### config.mk
export PLATFORM = asap7
export DESIGN_NAME = iob_uart_txbuf_flat
export DESIGN_NICKNAME = d
export VERILOG_FILES = /design/src/rtl/iob_uart_txbuf_pkg.sv /design/src/rtl/iob_uart_txbuf_if.sv /design/src/rtl/iob_uart_txbuf_ram.sv /design/src/rtl/iob_uart_txbuf.sv /design/src/flat_wrapper.sv
export SDC_FILE = /design/constraint.sdc
export NUM_CORES = 1
export LEC_CHECK = 0
export BUFFER_PORTS_ARGS = -buffer_cell BUFx4_ASAP7_75t_R
export CORE_ASPECT_RATIO = 0.75
export CORE_MARGIN = 2
export CORE_UTILIZATION = 63
export CORNER = BC
export CTS_BUF_LIST = BUFx2_ASAP7_75t_R BUFx4_ASAP7_75t_R BUFx8_ASAP7_75t_R
export DETAILED_ROUTE_END_ITERATION = 8
export PLACE_DENSITY = 0.83
export SLEW_MARGIN = 5
export SYNTH_ARGS = -nofsm -noshare
export SYNTH_HDL_FRONTEND = slang
export SYNTH_SLANG_ARGS = --single-unit
export TNS_END_PERCENT = 10
### constraint.sdc
# times in ps, capacitances in fF
create_clock -name clk_i -period 268 [get_ports clk_i]
set_clock_uncertainty 20 [all_clocks]
set_input_delay 40.2 -clock clk_i [delete_from_list [all_inputs] [get_ports clk_i]]
set_output_delay 40.2 -clock clk_i [all_outputs]
set_load 2 [all_outputs]
### src/rtl/iob_uart_txbuf_pkg.sv
// Shared definitions for the UART transmit buffer.
//   state_e           : launch FSM encoding (idle / wait for core busy / wait for core done)
//   DefaultDataW      : default entry width
//   DefaultDepthLog2  : default log2 of FIFO depth (legal range 1..8)
package iob_uart_txbuf_pkg;

    localparam int unsigned DefaultDataW     = 8;
    localparam int unsigned DefaultDepthLog2 = 4;

    typedef enum logic [1:0] {
        StIdle     = 2'd0,
        StWaitBusy = 2'd1,
        StWaitDone = 2'd2
    } state_e;

endpackage

### src/rtl/iob_uart_txbuf_if.sv
// Bus between the register file / UART core and the transmit buffer.
//   wr_en_i, wr_data_i : push strobe and byte from the register file
//   tx_en_i            : transmit enable, gates new launches only
//   tx_ready_i         : core idle / ready-for-byte flag
//   clr_ovf_i          : clears the sticky overflow flag
//   tx_data_o          : byte presented to the core
//   tx_write_o         : one-cycle data write strobe to the core
//   full_o, empty_o    : registered FIFO occupancy flags
//   level_o            : registered entry count, 0..2**DEPTH_LOG2
//   overflow_o         : sticky, a push arrived while full
// Modports: master = register file and core side, slave = the buffer.
interface iob_uart_txbuf_if
    import iob_uart_txbuf_pkg::*;
#(
    parameter int unsigned DATA_W     = DefaultDataW,
    parameter int unsigned DEPTH_LOG2 = DefaultDepthLog2
);

    logic                  wr_en_i;
    logic [DATA_W-1:0]     wr_data_i;
    logic                  tx_en_i;
    logic                  tx_ready_i;
    logic                  clr_ovf_i;
    logic [DATA_W-1:0]     tx_data_o;
    logic                  tx_write_o;
    logic                  full_o;
    logic                  empty_o;
    logic [DEPTH_LOG2:0]   level_o;
    logic                  overflow_o;

    modport master (
        output wr_en_i, wr_data_i, tx_en_i, tx_ready_i, clr_ovf_i,
        input  tx_data_o, tx_write_o, full_o, empty_o, level_o, overflow_o
    );

    modport slave (
        input  wr_en_i, wr_data_i, tx_en_i, tx_ready_i, clr_ovf_i,
        output tx_data_o, tx_write_o, full_o, empty_o, level_o, overflow_o
    );

endinterface

### src/rtl/iob_uart_txbuf_ram.sv
// Simple dual-port RAM: synchronous write, asynchronous read. No reset; contents
// are don't-care until written.
//   clk_i             : clock
//   we_i, waddr_i,    : write enable, address and data
//   wdata_i
//   raddr_i, rdata_o  : combinational read port
module iob_uart_txbuf_ram #(
    parameter int unsigned DATA_W = 8,
    parameter int unsigned ADDR_W = 4
) (
    input  logic              clk_i,
    input  logic              we_i,
    input  logic [ADDR_W-1:0] waddr_i,
    input  logic [DATA_W-1:0] wdata_i,
    input  logic [ADDR_W-1:0] raddr_i,
    output logic [DATA_W-1:0] rdata_o
);

    logic [DATA_W-1:0] mem [2**ADDR_W];

    always_ff @(posedge clk_i) begin
        if (we_i) begin
            mem[waddr_i] <= wdata_i;
        end
    end

    assign rdata_o = mem[raddr_i];

endmodule

### src/rtl/iob_uart_txbuf.sv
// Transmit buffer in front of the UART core. CPU bytes are queued in a circular
// FIFO and launched into the core one at a time with a one-cycle write strobe,
// only while the core reports ready and transmit is enabled.
//   clk_i      : system clock
//   arst_n_i   : asynchronous reset, active-low
//   rst_soft_i : synchronous soft reset, active-high, overrides every other input
//   bus        : register file / core bus (slave side), see iob_uart_txbuf_if
module iob_uart_txbuf
    import iob_uart_txbuf_pkg::*;
#(
    parameter int unsigned DATA_W     = DefaultDataW,
    parameter int unsigned DEPTH_LOG2 = DefaultDepthLog2
) (
    input  logic                 clk_i,
    input  logic                 arst_n_i,
    input  logic                 rst_soft_i,
    iob_uart_txbuf_if.slave      bus
);

    localparam logic [DEPTH_LOG2:0] LevelFull = {1'b1, {DEPTH_LOG2{1'b0}}};

    logic [DEPTH_LOG2-1:0] wr_ptr_q, rd_ptr_q;
    logic [DEPTH_LOG2:0]   level_q, level_d;
    logic                  full_q, empty_q, ovf_q, tx_write_q;
    logic [DATA_W-1:0]     tx_data_q, rd_data;
    state_e                state_q;

    logic push, launch, ovf_set;

    // Full and empty are the registered flags, so a push while full is dropped even
    // if a launch frees a slot on the same edge.
    assign push    = bus.wr_en_i & ~full_q;
    assign ovf_set = bus.wr_en_i & full_q;
    assign launch  = (state_q == StIdle) & ~empty_q & bus.tx_en_i & bus.tx_ready_i;

    always_comb begin
        level_d = level_q;
        if (push && !launch) begin
            level_d = level_q + 1'b1;
        end else if (!push && launch) begin
            level_d = level_q - 1'b1;
        end
    end

    iob_uart_txbuf_ram #(
        .DATA_W (DATA_W),
        .ADDR_W (DEPTH_LOG2)
    ) u_ram (
        .clk_i   (clk_i),
        .we_i    (push),
        .waddr_i (wr_ptr_q),
        .wdata_i (bus.wr_data_i),
        .raddr_i (rd_ptr_q),
        .rdata_o (rd_data)
    );

    always_ff @(posedge clk_i or negedge arst_n_i) begin
        if (!arst_n_i) begin
            wr_ptr_q   <= '0;
            rd_ptr_q   <= '0;
            level_q    <= '0;
            full_q     <= 1'b0;
            empty_q    <= 1'b1;
            ovf_q      <= 1'b0;
            tx_write_q <= 1'b0;
            tx_data_q  <= '0;
            state_q    <= StIdle;
        end else if (rst_soft_i) begin
            wr_ptr_q   <= '0;
            rd_ptr_q   <= '0;
            level_q    <= '0;
            full_q     <= 1'b0;
            empty_q    <= 1'b1;
            ovf_q      <= 1'b0;
            tx_write_q <= 1'b0;
            tx_data_q  <= '0;
            state_q    <= StIdle;
        end else begin
            if (push) begin
                wr_ptr_q <= wr_ptr_q + 1'b1;
            end
            level_q <= level_d;
            full_q  <= (level_d == LevelFull);
            empty_q <= (level_d == '0);

            // A new overflow beats a clear on the same edge.
            if (ovf_set) begin
                ovf_q <= 1'b1;
            end else if (bus.clr_ovf_i) begin
                ovf_q <= 1'b0;
            end

            case (state_q)
                StIdle: begin
                    if (launch) begin
                        tx_data_q  <= rd_data;
                        tx_write_q <= 1'b1;
                        rd_ptr_q   <= rd_ptr_q + 1'b1;
                        state_q    <= StWaitBusy;
                    end
                end
                // Core may still show ready right after the strobe; wait for it to
                // drop so the same idle window cannot trigger a second launch.
                StWaitBusy: begin
                    tx_write_q <= 1'b0;
                    if (!bus.tx_ready_i) begin
                        state_q <= StWaitDone;
                    end
                end
                StWaitDone: begin
                    if (bus.tx_ready_i) begin
                        state_q <= StIdle;
                    end
                end
                default: begin
                    tx_write_q <= 1'b0;
                    state_q    <= StIdle;
                end
            endcase
        end
    end

    assign bus.tx_data_o  = tx_data_q;
    assign bus.tx_write_o = tx_write_q;
    assign bus.full_o     = full_q;
    assign bus.empty_o    = empty_q;
    assign bus.level_o    = level_q;
    assign bus.overflow_o = ovf_q;

endmodule

### src/flat_wrapper.sv
// flat-port wrapper written by rule: the top's interface ports become plain ports
module iob_uart_txbuf_flat import iob_uart_txbuf_pkg::*;
#(
    parameter int unsigned DATA_W     = DefaultDataW,
    parameter int unsigned DEPTH_LOG2 = DefaultDepthLog2
)
  (clk_i, arst_n_i, rst_soft_i, bus_wr_en_i, bus_wr_data_i, bus_tx_en_i, bus_tx_ready_i, bus_clr_ovf_i, bus_tx_data_o, bus_tx_write_o, bus_full_o, bus_empty_o, bus_level_o, bus_overflow_o);
  iob_uart_txbuf_if #(.DATA_W(DATA_W), .DEPTH_LOG2(DEPTH_LOG2)) bus_i ();
  input  logic clk_i;
  input  logic arst_n_i;
  input  logic rst_soft_i;
  input wire logic [$bits(bus_i.wr_en_i)-1:0] bus_wr_en_i;
  input wire logic [$bits(bus_i.wr_data_i)-1:0] bus_wr_data_i;
  input wire logic [$bits(bus_i.tx_en_i)-1:0] bus_tx_en_i;
  input wire logic [$bits(bus_i.tx_ready_i)-1:0] bus_tx_ready_i;
  input wire logic [$bits(bus_i.clr_ovf_i)-1:0] bus_clr_ovf_i;
  output wire logic [$bits(bus_i.tx_data_o)-1:0] bus_tx_data_o;
  output wire logic [$bits(bus_i.tx_write_o)-1:0] bus_tx_write_o;
  output wire logic [$bits(bus_i.full_o)-1:0] bus_full_o;
  output wire logic [$bits(bus_i.empty_o)-1:0] bus_empty_o;
  output wire logic [$bits(bus_i.level_o)-1:0] bus_level_o;
  output wire logic [$bits(bus_i.overflow_o)-1:0] bus_overflow_o;
  assign bus_i.wr_en_i = bus_wr_en_i;
  assign bus_i.wr_data_i = bus_wr_data_i;
  assign bus_i.tx_en_i = bus_tx_en_i;
  assign bus_i.tx_ready_i = bus_tx_ready_i;
  assign bus_i.clr_ovf_i = bus_clr_ovf_i;
  assign bus_tx_data_o = bus_i.tx_data_o;
  assign bus_tx_write_o = bus_i.tx_write_o;
  assign bus_full_o = bus_i.full_o;
  assign bus_empty_o = bus_i.empty_o;
  assign bus_level_o = bus_i.level_o;
  assign bus_overflow_o = bus_i.overflow_o;
  iob_uart_txbuf #(.DATA_W(DATA_W), .DEPTH_LOG2(DEPTH_LOG2)) u_core (.clk_i(clk_i), .arst_n_i(arst_n_i), .rst_soft_i(rst_soft_i), .bus(bus_i));
endmodule
==> results by group, run 1 <==
Setup path
  – Reg-to-reg endpoint: u_core.bus.tx_data_o[5]
  – Crit-path max FO: 50
  – CP arrival: between 200 and 300 ps
  – Reg-to-reg critical path startpoint: u_core.rd_ptr_q[0]
  – Worst setup EP type: flop
  – Worst R2R Path Depth: 6
  – Flop2flop setup slack: between 20 and 30 ps
  – Setup crit start: u_core.rd_ptr_q[0]
  – Worst EP required: 295 ps
  – CP startpoint kind: flop
  – Crit Path Class: reg2reg

Timing
  – Final Max Slew Viols: 0
  – Min Clock Period, post-route: 240.5 ps
  – Slew headroom: 0.6316
  – Max frequency: around 4200 MHz
  – Fin crit share: 0.8973
  – Worst slew pin tran: between 100 and 150 ps
  – Final hold viol count: 0
  – Final setup violation count: 0
  – Final total negative setup slack: 0 ps
  – RSZ-0062 raised after global routing: no

Detailed routing
  – Routed vias: a little over 7000
  – Antenna-violating nets left: 0
  – # DRC: 0
  – Drt wl/cell: 2.230 microns
  – Wirelength, routed: approximately 2100 microns
  – Pre-antenna DRT Iters: 5
  – DR iter-0 viols: between 150 and 200
  – DR vias/cell: between 7 and 8

Power and ir drop
  – Design internal power: 1595 uW
  – Maximum vdd drop: between 0.009 and 0.01 V
  – Leakage: between 0.07 and 0.08 uW
  – Switching power: roughly 600 uW
  – Clock share of power: 0.320
  – Seq pwr share: 0.483
  – Power density cells: about 19000 nW/um^2
  – Gate power share: 0.197
  – Switching share of power: 0.2734

Synth
  – Yosys cell types: 40
  – YS warnings: 1
  – Sequential element share of the synthesized area: 0.4405
  – FF+latch count, synth: 155
  – Syn Inst Count: 789
  – Synth Cell Area: roughly 110 sq um
  – Syn_area_per_cell: 0.1368 sq um

Global route
  – Vias in the first global route: 6317
  – Largest net degree at the start of global routing: 51
  – Gr usage total: 0.08672
  – First-pass GRT wire length: 3258 microns
  – GRT overflow: 0

Die
  – Placeable Area: between 150 and 200 sq um
  – Die height: 15.34 microns
  – Die area: around 300 sq um
  – Chip width: 19.12 microns
  – Core Rows: 41
  – Io pins: 32
  – Initial Util: 0.6497

Placed design
  – Gpl congestion: between 0.5 and 0.6
  – HPWL after DPL: approximately 1400 microns
  – Placed cells: between 800 and 900
  – Buffers added on ports: 31
  – Placed inst area: between 100 and 150 sq um

Finish
  – Area grow syn2layout: 7.171%
  – Final Util: 0.6963
  – Final Non-Filler Cells: a little over 900
  – Final net count: 855
  – # fillers: ~800
  – # diodes: 0
  – Share of cells above drive strength 1: 0.3322
  – Final instance area: between 100 and 150 sq um

Clock network
  – Total number of H-tree levels: 4
  – Sink Count: between 150 and 200
  – Clock tree buffer depth: 2
  – Worst-skew pair later-pin latency: around 62 ps
  – TritonCTS clock tree: built
  – Number of CTS-inserted buffers: 17
  – Clock-pin slew on the worst setup and hold paths: around 14 ps
  – Root Driver: BUFx4

Min path
  – Hold Crit Class: in2async

Run
  – Max Cap Violations: 0

Status
  – Status: complete, no violations
==> per-layer routing <==
| layer | track usage | wire length [microns] | vias to the layer above | share of wire |
|---|---|---|---|---|
| M7 | 0 | 0 | - | 0 |
| M6 | 0 | 3 | 0 | 0.0014 |
| M5 | 0.01792 | 31 | 2 | 0.015 |
| M4 | 0.02355 | 258 | 46 | 0.12 |
| M3 | 0.1666 | 973 | 497 | 0.47 |
| M2 | 0.2140 | 816 | 3812 | 0.39 |
| M1 | - | - | 2704 | - |
==> state kept, by name, summed over array words and instances, names as in the netlist <==
signal and cells:
u_core.bus.full_o 1, u_core.bus.empty_o 1, u_core.state_q 2, u_core.rd_ptr_q 4, u_core.bus.tx_write_o 1, u_core.bus.tx_data_o 8
u_core.bus.overflow_o 1, u_core.wr_ptr_q 4, u_core.bus.level_o 5, u_core.u_ram.mem 128
==> area by class of cell <==
| type | instances | area (sq um) | area share |
|---|---|---|---|
| inverters | 51 | 2.304 | 0.01991 |
| well taps | 82 | 2.391 | 0.02067 |
| flip-flops and latches | 155 | 47.56 | 0.4110 |
| tie cells | 27 | 1.181 | 0.01021 |
| clock buffers | 21 | 3.601 | 0.03112 |
| repair buffers | 67 | 6.153 | 0.05318 |
| multi-input cells | 521 | 51.51 | 0.4452 |
| clock inverters | 10 | 1.006 | 0.008695 |
==> synthesized netlist by cell type (all sizes together) <==
cell type,number,area share
AOI221,4,0.0076
AO33,3,0.0041
AO221,8,0.011
XNOR2,12,0.018
AND4,6,0.0057
OAI21,1,0.0011
OA21,82,0.078
AND3,22,0.019
NAND3,1,0.0015
INV,51,0.021
AOI21,2,0.0022
NAND2,110,0.091
AOI22,8,0.011
OA211,21,0.023
BUF,61,0.061
AO22,4,0.0049
AO21,104,0.084
NOR2,58,0.047
AOI211,2,0.0032
OR5,1,0.0011
DFFASRHQN,27,0.095
TIEHI,1,0.00041
AND2,52,0.044
OR4,4,0.0038
OR2,6,0.0049
AND5,2,0.0054
DFFHQN,128,0.35
OR3,8,0.0066
==> power groups by stage <==
stage	registers, uW	clock network, uW	logic, uW
floorplan	1070	0	387
global placement	1080	0	418
detailed placement	1090	0	424
CTS	1060	705	431
global route	1060	731	452
finish	1060	703	432
==> critical path, cell delays in order, from the launching register on <==
cell	delay, ps
DFFASRHQNx1	53
BUFx6f	26
AND2x2	31
AO21x1	19
AOI22x1	11
AND3x1	22
AO221x1	17
==> cell families (layout without fill, tap and decap cells) <==
| kind of cell | after synthesis | after routing | share of synthesized area |
|---|---|---|---|
| DFF | 155 | 155 | 0.4405 |
| other | 1 | 27 | 0.0004051 |
| and+or+nand+nor | 270 | 270 | 0.2298 |
| xor gates and xnor gates | 12 | 12 | 0.01810 |
| buffers and inverters | 112 | 149 | 0.08197 |
| AOI/OAI and AO/OA | 239 | 239 | 0.2292 |
==> how the worst max path moves through the flow <==
stage	endpoint	slack, ps	depth (start not counted)
2_1_floorplan	u_core.u_ram.mem[15][6]	54	7
3_3_place_gp	u_core.u_ram.mem[9][5]	41	5
3_5_place_dp	u_core.u_ram.mem[5][7]	38	6
4_1_cts	bus_level_o[0]	37	2
5_1_grt	u_core.bus.tx_data_o[6]	23	6
6_report	u_core.bus.tx_data_o[5]	28	6
==> stage by stage <==
| step | power [uW] | setup slack (ps) | hold slack, ps |
|---|---|---|---|
| floorplan | 1459 | 53.75 | -5.592 |
| global placement | 1502 | 40.86 | 24.31 |
| detailed placement | 1509 | 37.56 | 24.46 |
| CTS | 2196 | 37.41 | 1.304 |
| global route | 2248 | 23.23 | 0.6084 |
| finish | 2195 | 27.51 | 1.430 |
==> timing repair <==
| item | 4_1_cts | 5_1_grt |
|---|---|---|
| setup buffers | 0 | 0 |
| gates resized for setup | 0 | 0 |
| hold buffers | 16 | 3 |
| hold endpoints to repair | 155 | 6 |
==> layout by cell type, fill, tap and decap left out, drive strengths merged, types with 2 or more instances in the layout <==
| master | instances |
|---|---|
| XNOR2 | 12 |
| INV | 60 |
| AOI22 | 8 |
| OR4 | 4 |
| AO33 | 3 |
| AOI211 | 2 |
| DFFHQN | 128 |
| AO221 | 8 |
| AOI221 | 4 |
| OA21 | 82 |
| BUF | 88 |
| AND3 | 22 |
| TIEHI | 27 |
| OA211 | 21 |
| AOI21 | 2 |
| AND2 | 52 |
| NOR2 | 58 |
| OR3 | 8 |
| AO21 | 104 |
| AO22 | 4 |
| AND4 | 6 |
| AND5 | 2 |
| NAND2 | 110 |
| DFFASRHQN | 27 |
| OR2 | 6 |
Note: power is estimated with default switching activity, not from simulation.
==> inputs of run 2 (changes only) <==
--- a/config.mk
+++ b/config.mk
@@ -8,11 +8,10 @@
 export BUFFER_PORTS_ARGS = -buffer_cell BUFx4_ASAP7_75t_R
 export CORE_ASPECT_RATIO = 0.75
 export CORE_MARGIN = 2
-export CORE_UTILIZATION = 63
+export CORE_UTILIZATION = 62
 export CORNER = BC
-export CTS_BUF_LIST = BUFx2_ASAP7_75t_R BUFx4_ASAP7_75t_R BUFx8_ASAP7_75t_R
 export DETAILED_ROUTE_END_ITERATION = 8
-export PLACE_DENSITY = 0.83
+export PLACE_DENSITY = 0.82
 export SLEW_MARGIN = 5
 export SYNTH_ARGS = -nofsm -noshare
 export SYNTH_HDL_FRONTEND = slang
==> results by group, run 2 (synthesis gave the netlist of run 1 again) <==
Status
  – Status: complete, no violations

Timing
  – Max frequency: ~4000 MHz
  – Slew headroom: 0.6365
  – Final Max Slew Viols: 0
  – Final hold viol count: 0
  – Final setup violation count: 0
  – Fin crit share: 0.9361
  – Final total negative setup slack: 0 ps
  – RSZ-0062 raised after global routing: no
  – Worst slew pin tran: 116.3 ps
  – Min Clock Period, post-route: roughly 250 ps

Detailed routing
  – DR vias/cell: about 7.5
  – Wirelength, routed: between 2000 and 2500 microns
  – M3 WL: about 970 microns
  – M2 wire length: 811 microns
  – DR WL M4: around 240 microns
  – Pre-antenna DRT Iters: 4
  – DR iter-0 viols: 210
  – # DRC: 0
  – Drt wl/cell: around 2.2 microns
  – Routed vias: 7057
  – Antenna-violating nets left: 0

Clock network
  – Root Driver: BUFx4
  – TritonCTS clock tree: built
  – Worst-skew pair later-pin latency: between 60 and 70 ps
  – Number of CTS-inserted buffers: 17
  – Clock-pin slew on the worst setup and hold paths: 14 ps
  – Sink Count: ~160
  – CTS resizes: 0
  – Clock tree buffer depth: 2
  – Total number of H-tree levels: 4

Finish
  – Area grow syn2layout: 8.913%
  – Final net count: between 800 and 900
  – Max reg flops: approximately 130
  – # diodes: 0
  – Share of cells above drive strength 1: 0.3376
  – Final instance area: around 120 sq um
  – Most frequent cells in the layout: DFFHQNx1 (128), NAND2x1 (107), AO21x1 (103)
  – # fillers: slightly below 800
  – Final Non-Filler Cells: 941
  – Reg area: about 48 sq um
  – Multi-input logic area: roughly 52 sq um
  – Most flop-heavy register: u_core.u_ram.mem
  – Commonest non-fill, non-tap cell in the layout: DFFHQNx1

Setup path
  – Worst R2R Path Depth: 6
  – Reg-to-reg endpoint: u_core.bus.tx_data_o[7]
  – Crit-path max FO: around 70
  – Slowest library cell on the worst path: DFFASRHQNx1
  – Flop2flop setup slack: roughly 17 ps
  – Crit Path Class: reg2reg
  – CP startpoint kind: flop
  – Worst path cell trace: BUFx6f -> AND2x2 -> AO21x1 -> AO22x1 -> AOI211x1 -> AO221x1
  – Reg-to-reg critical path startpoint: u_core.rd_ptr_q[0]
  – CP arrival: approximately 280 ps
  – Setup crit start: u_core.rd_ptr_q[0]
  – Worst EP required: 295 ps
  – Worst setup EP type: flop
  – Crit-path max cell delay: just over 50 ps

Run
  – Max Cap Violations: 0

Power and ir drop
  – Leakage: roughly 0.077 uW
  – Clock share of power: 0.384
  – Power density cells: between 20000 and 25000 nW/um^2
  – Switching share of power: 0.2548
  – Design internal power: about 1800 uW
  – Switching power: 617.4 uW
  – Maximum vdd drop: approximately 0.014 V
  – Seq pwr share: 0.438
  – Gate power share: 0.178

Placed design
  – Gpl congestion: 0.5748
  – Placed cells: 884
  – Placed inst area: 109.7 sq um
  – Buffers added on ports: 31
  – HPWL after DPL: 1378 microns

Die
  – Placeable Area: 168.0 sq um
  – Io pins: 32
  – Die height: between 15 and 20 microns
  – Chip width: between 15 and 20 microns
  – Die area: 296.8 sq um
  – Core Rows: just over 40
  – Initial Util: 0.6427

Global route
  – First-pass GRT wire length: about 3200 microns
  – GRT overflow: 0
  – Largest net degree at the start of global routing: 69
  – Vias in the first global route: about 6400
  – Gr usage total: 0.08322

Min path
  – Hold Path Origin: bus_wr_data_i[0]
  – WHS Path Cells: 3
  – Hold Crit Class: in2reg
  – Hold Path Sink: u_core.u_ram.mem[15][0]
[run 2: cell type report]
type,instances,area share
inverter,51,0.01959
multi-input combinational,521,0.4381
sequential,155,0.4045
timing repair buffer,73,0.05555
tie,27,0.01004
tap,82,0.02033
clock buffer,27,0.04625
clock inverter,5,0.005704
[run 2: worst max-delay path by stage]
stage | endpoint | slack, ps | cells past startpoint
after floorplan | u_core.u_ram.mem[15][6] | 54 | 7
after global placement | u_core.bus.tx_data_o[1] | 35 | 7
after detailed placement | u_core.bus.tx_data_o[4] | 33 | 7
after CTS | u_core.bus.tx_data_o[4] | 29 | 7
after global routing | u_core.bus.tx_data_o[4] | 16 | 7
final | u_core.bus.tx_data_o[7] | 17 | 6
[run 2: metrics by stage]
| stage | util | hold slack, ps | total power, uW | setup slack, ps |
|---|---|---|---|---|
| 2_1_floorplan | - | -5.592 | 1459 | 53.75 |
| 3_3_place_gp | 0.6528 | 24.10 | 1500 | 34.79 |
| 3_5_place_dp | 0.6528 | 24.44 | 1507 | 32.69 |
| 4_1_cts | 0.6979 | 0.07046 | 2421 | 28.55 |
| 5_1_grt | 0.7000 | 0.002151 | 2475 | 15.61 |
| 6_report | 0.7000 | 0.7082 | 2423 | 17.12 |
[run 2: metal layers]
layer  vias up  part of all wire  global-route usage
M6           0                 0                   0
M5           2             0.011             0.01308
M7           -                 0                   0
M4          37              0.12             0.02938
M1        2718                 -                   -
M3         448              0.47              0.1598
M2        3852              0.40              0.2042
[run 2: critical path: cells and delay by family, from the launching register on]
family / cells / cell delay, ps
compound gates: 4 / 71
flops: 1 / 51
buf+inv: 1 / 28
simple gates: 1 / 32
[run 2: power by group through the flow]
stage / clock, uW / sequential [uW] / combinational [uW]
after floorplan: 0 / 1070 / 387
final: 932 / 1060 / 431
after global placement: 0 / 1080 / 415
after global routing: 958 / 1070 / 451
after CTS: 931 / 1060 / 428
after detailed placement: 0 / 1090 / 421
[run 2: what timing repair did]
item | 4_1_cts | 5_1_grt
hold buffers | 20 | 5
setup buffers | 0 | 0
endpoints found under the hold margin | 160 | 24
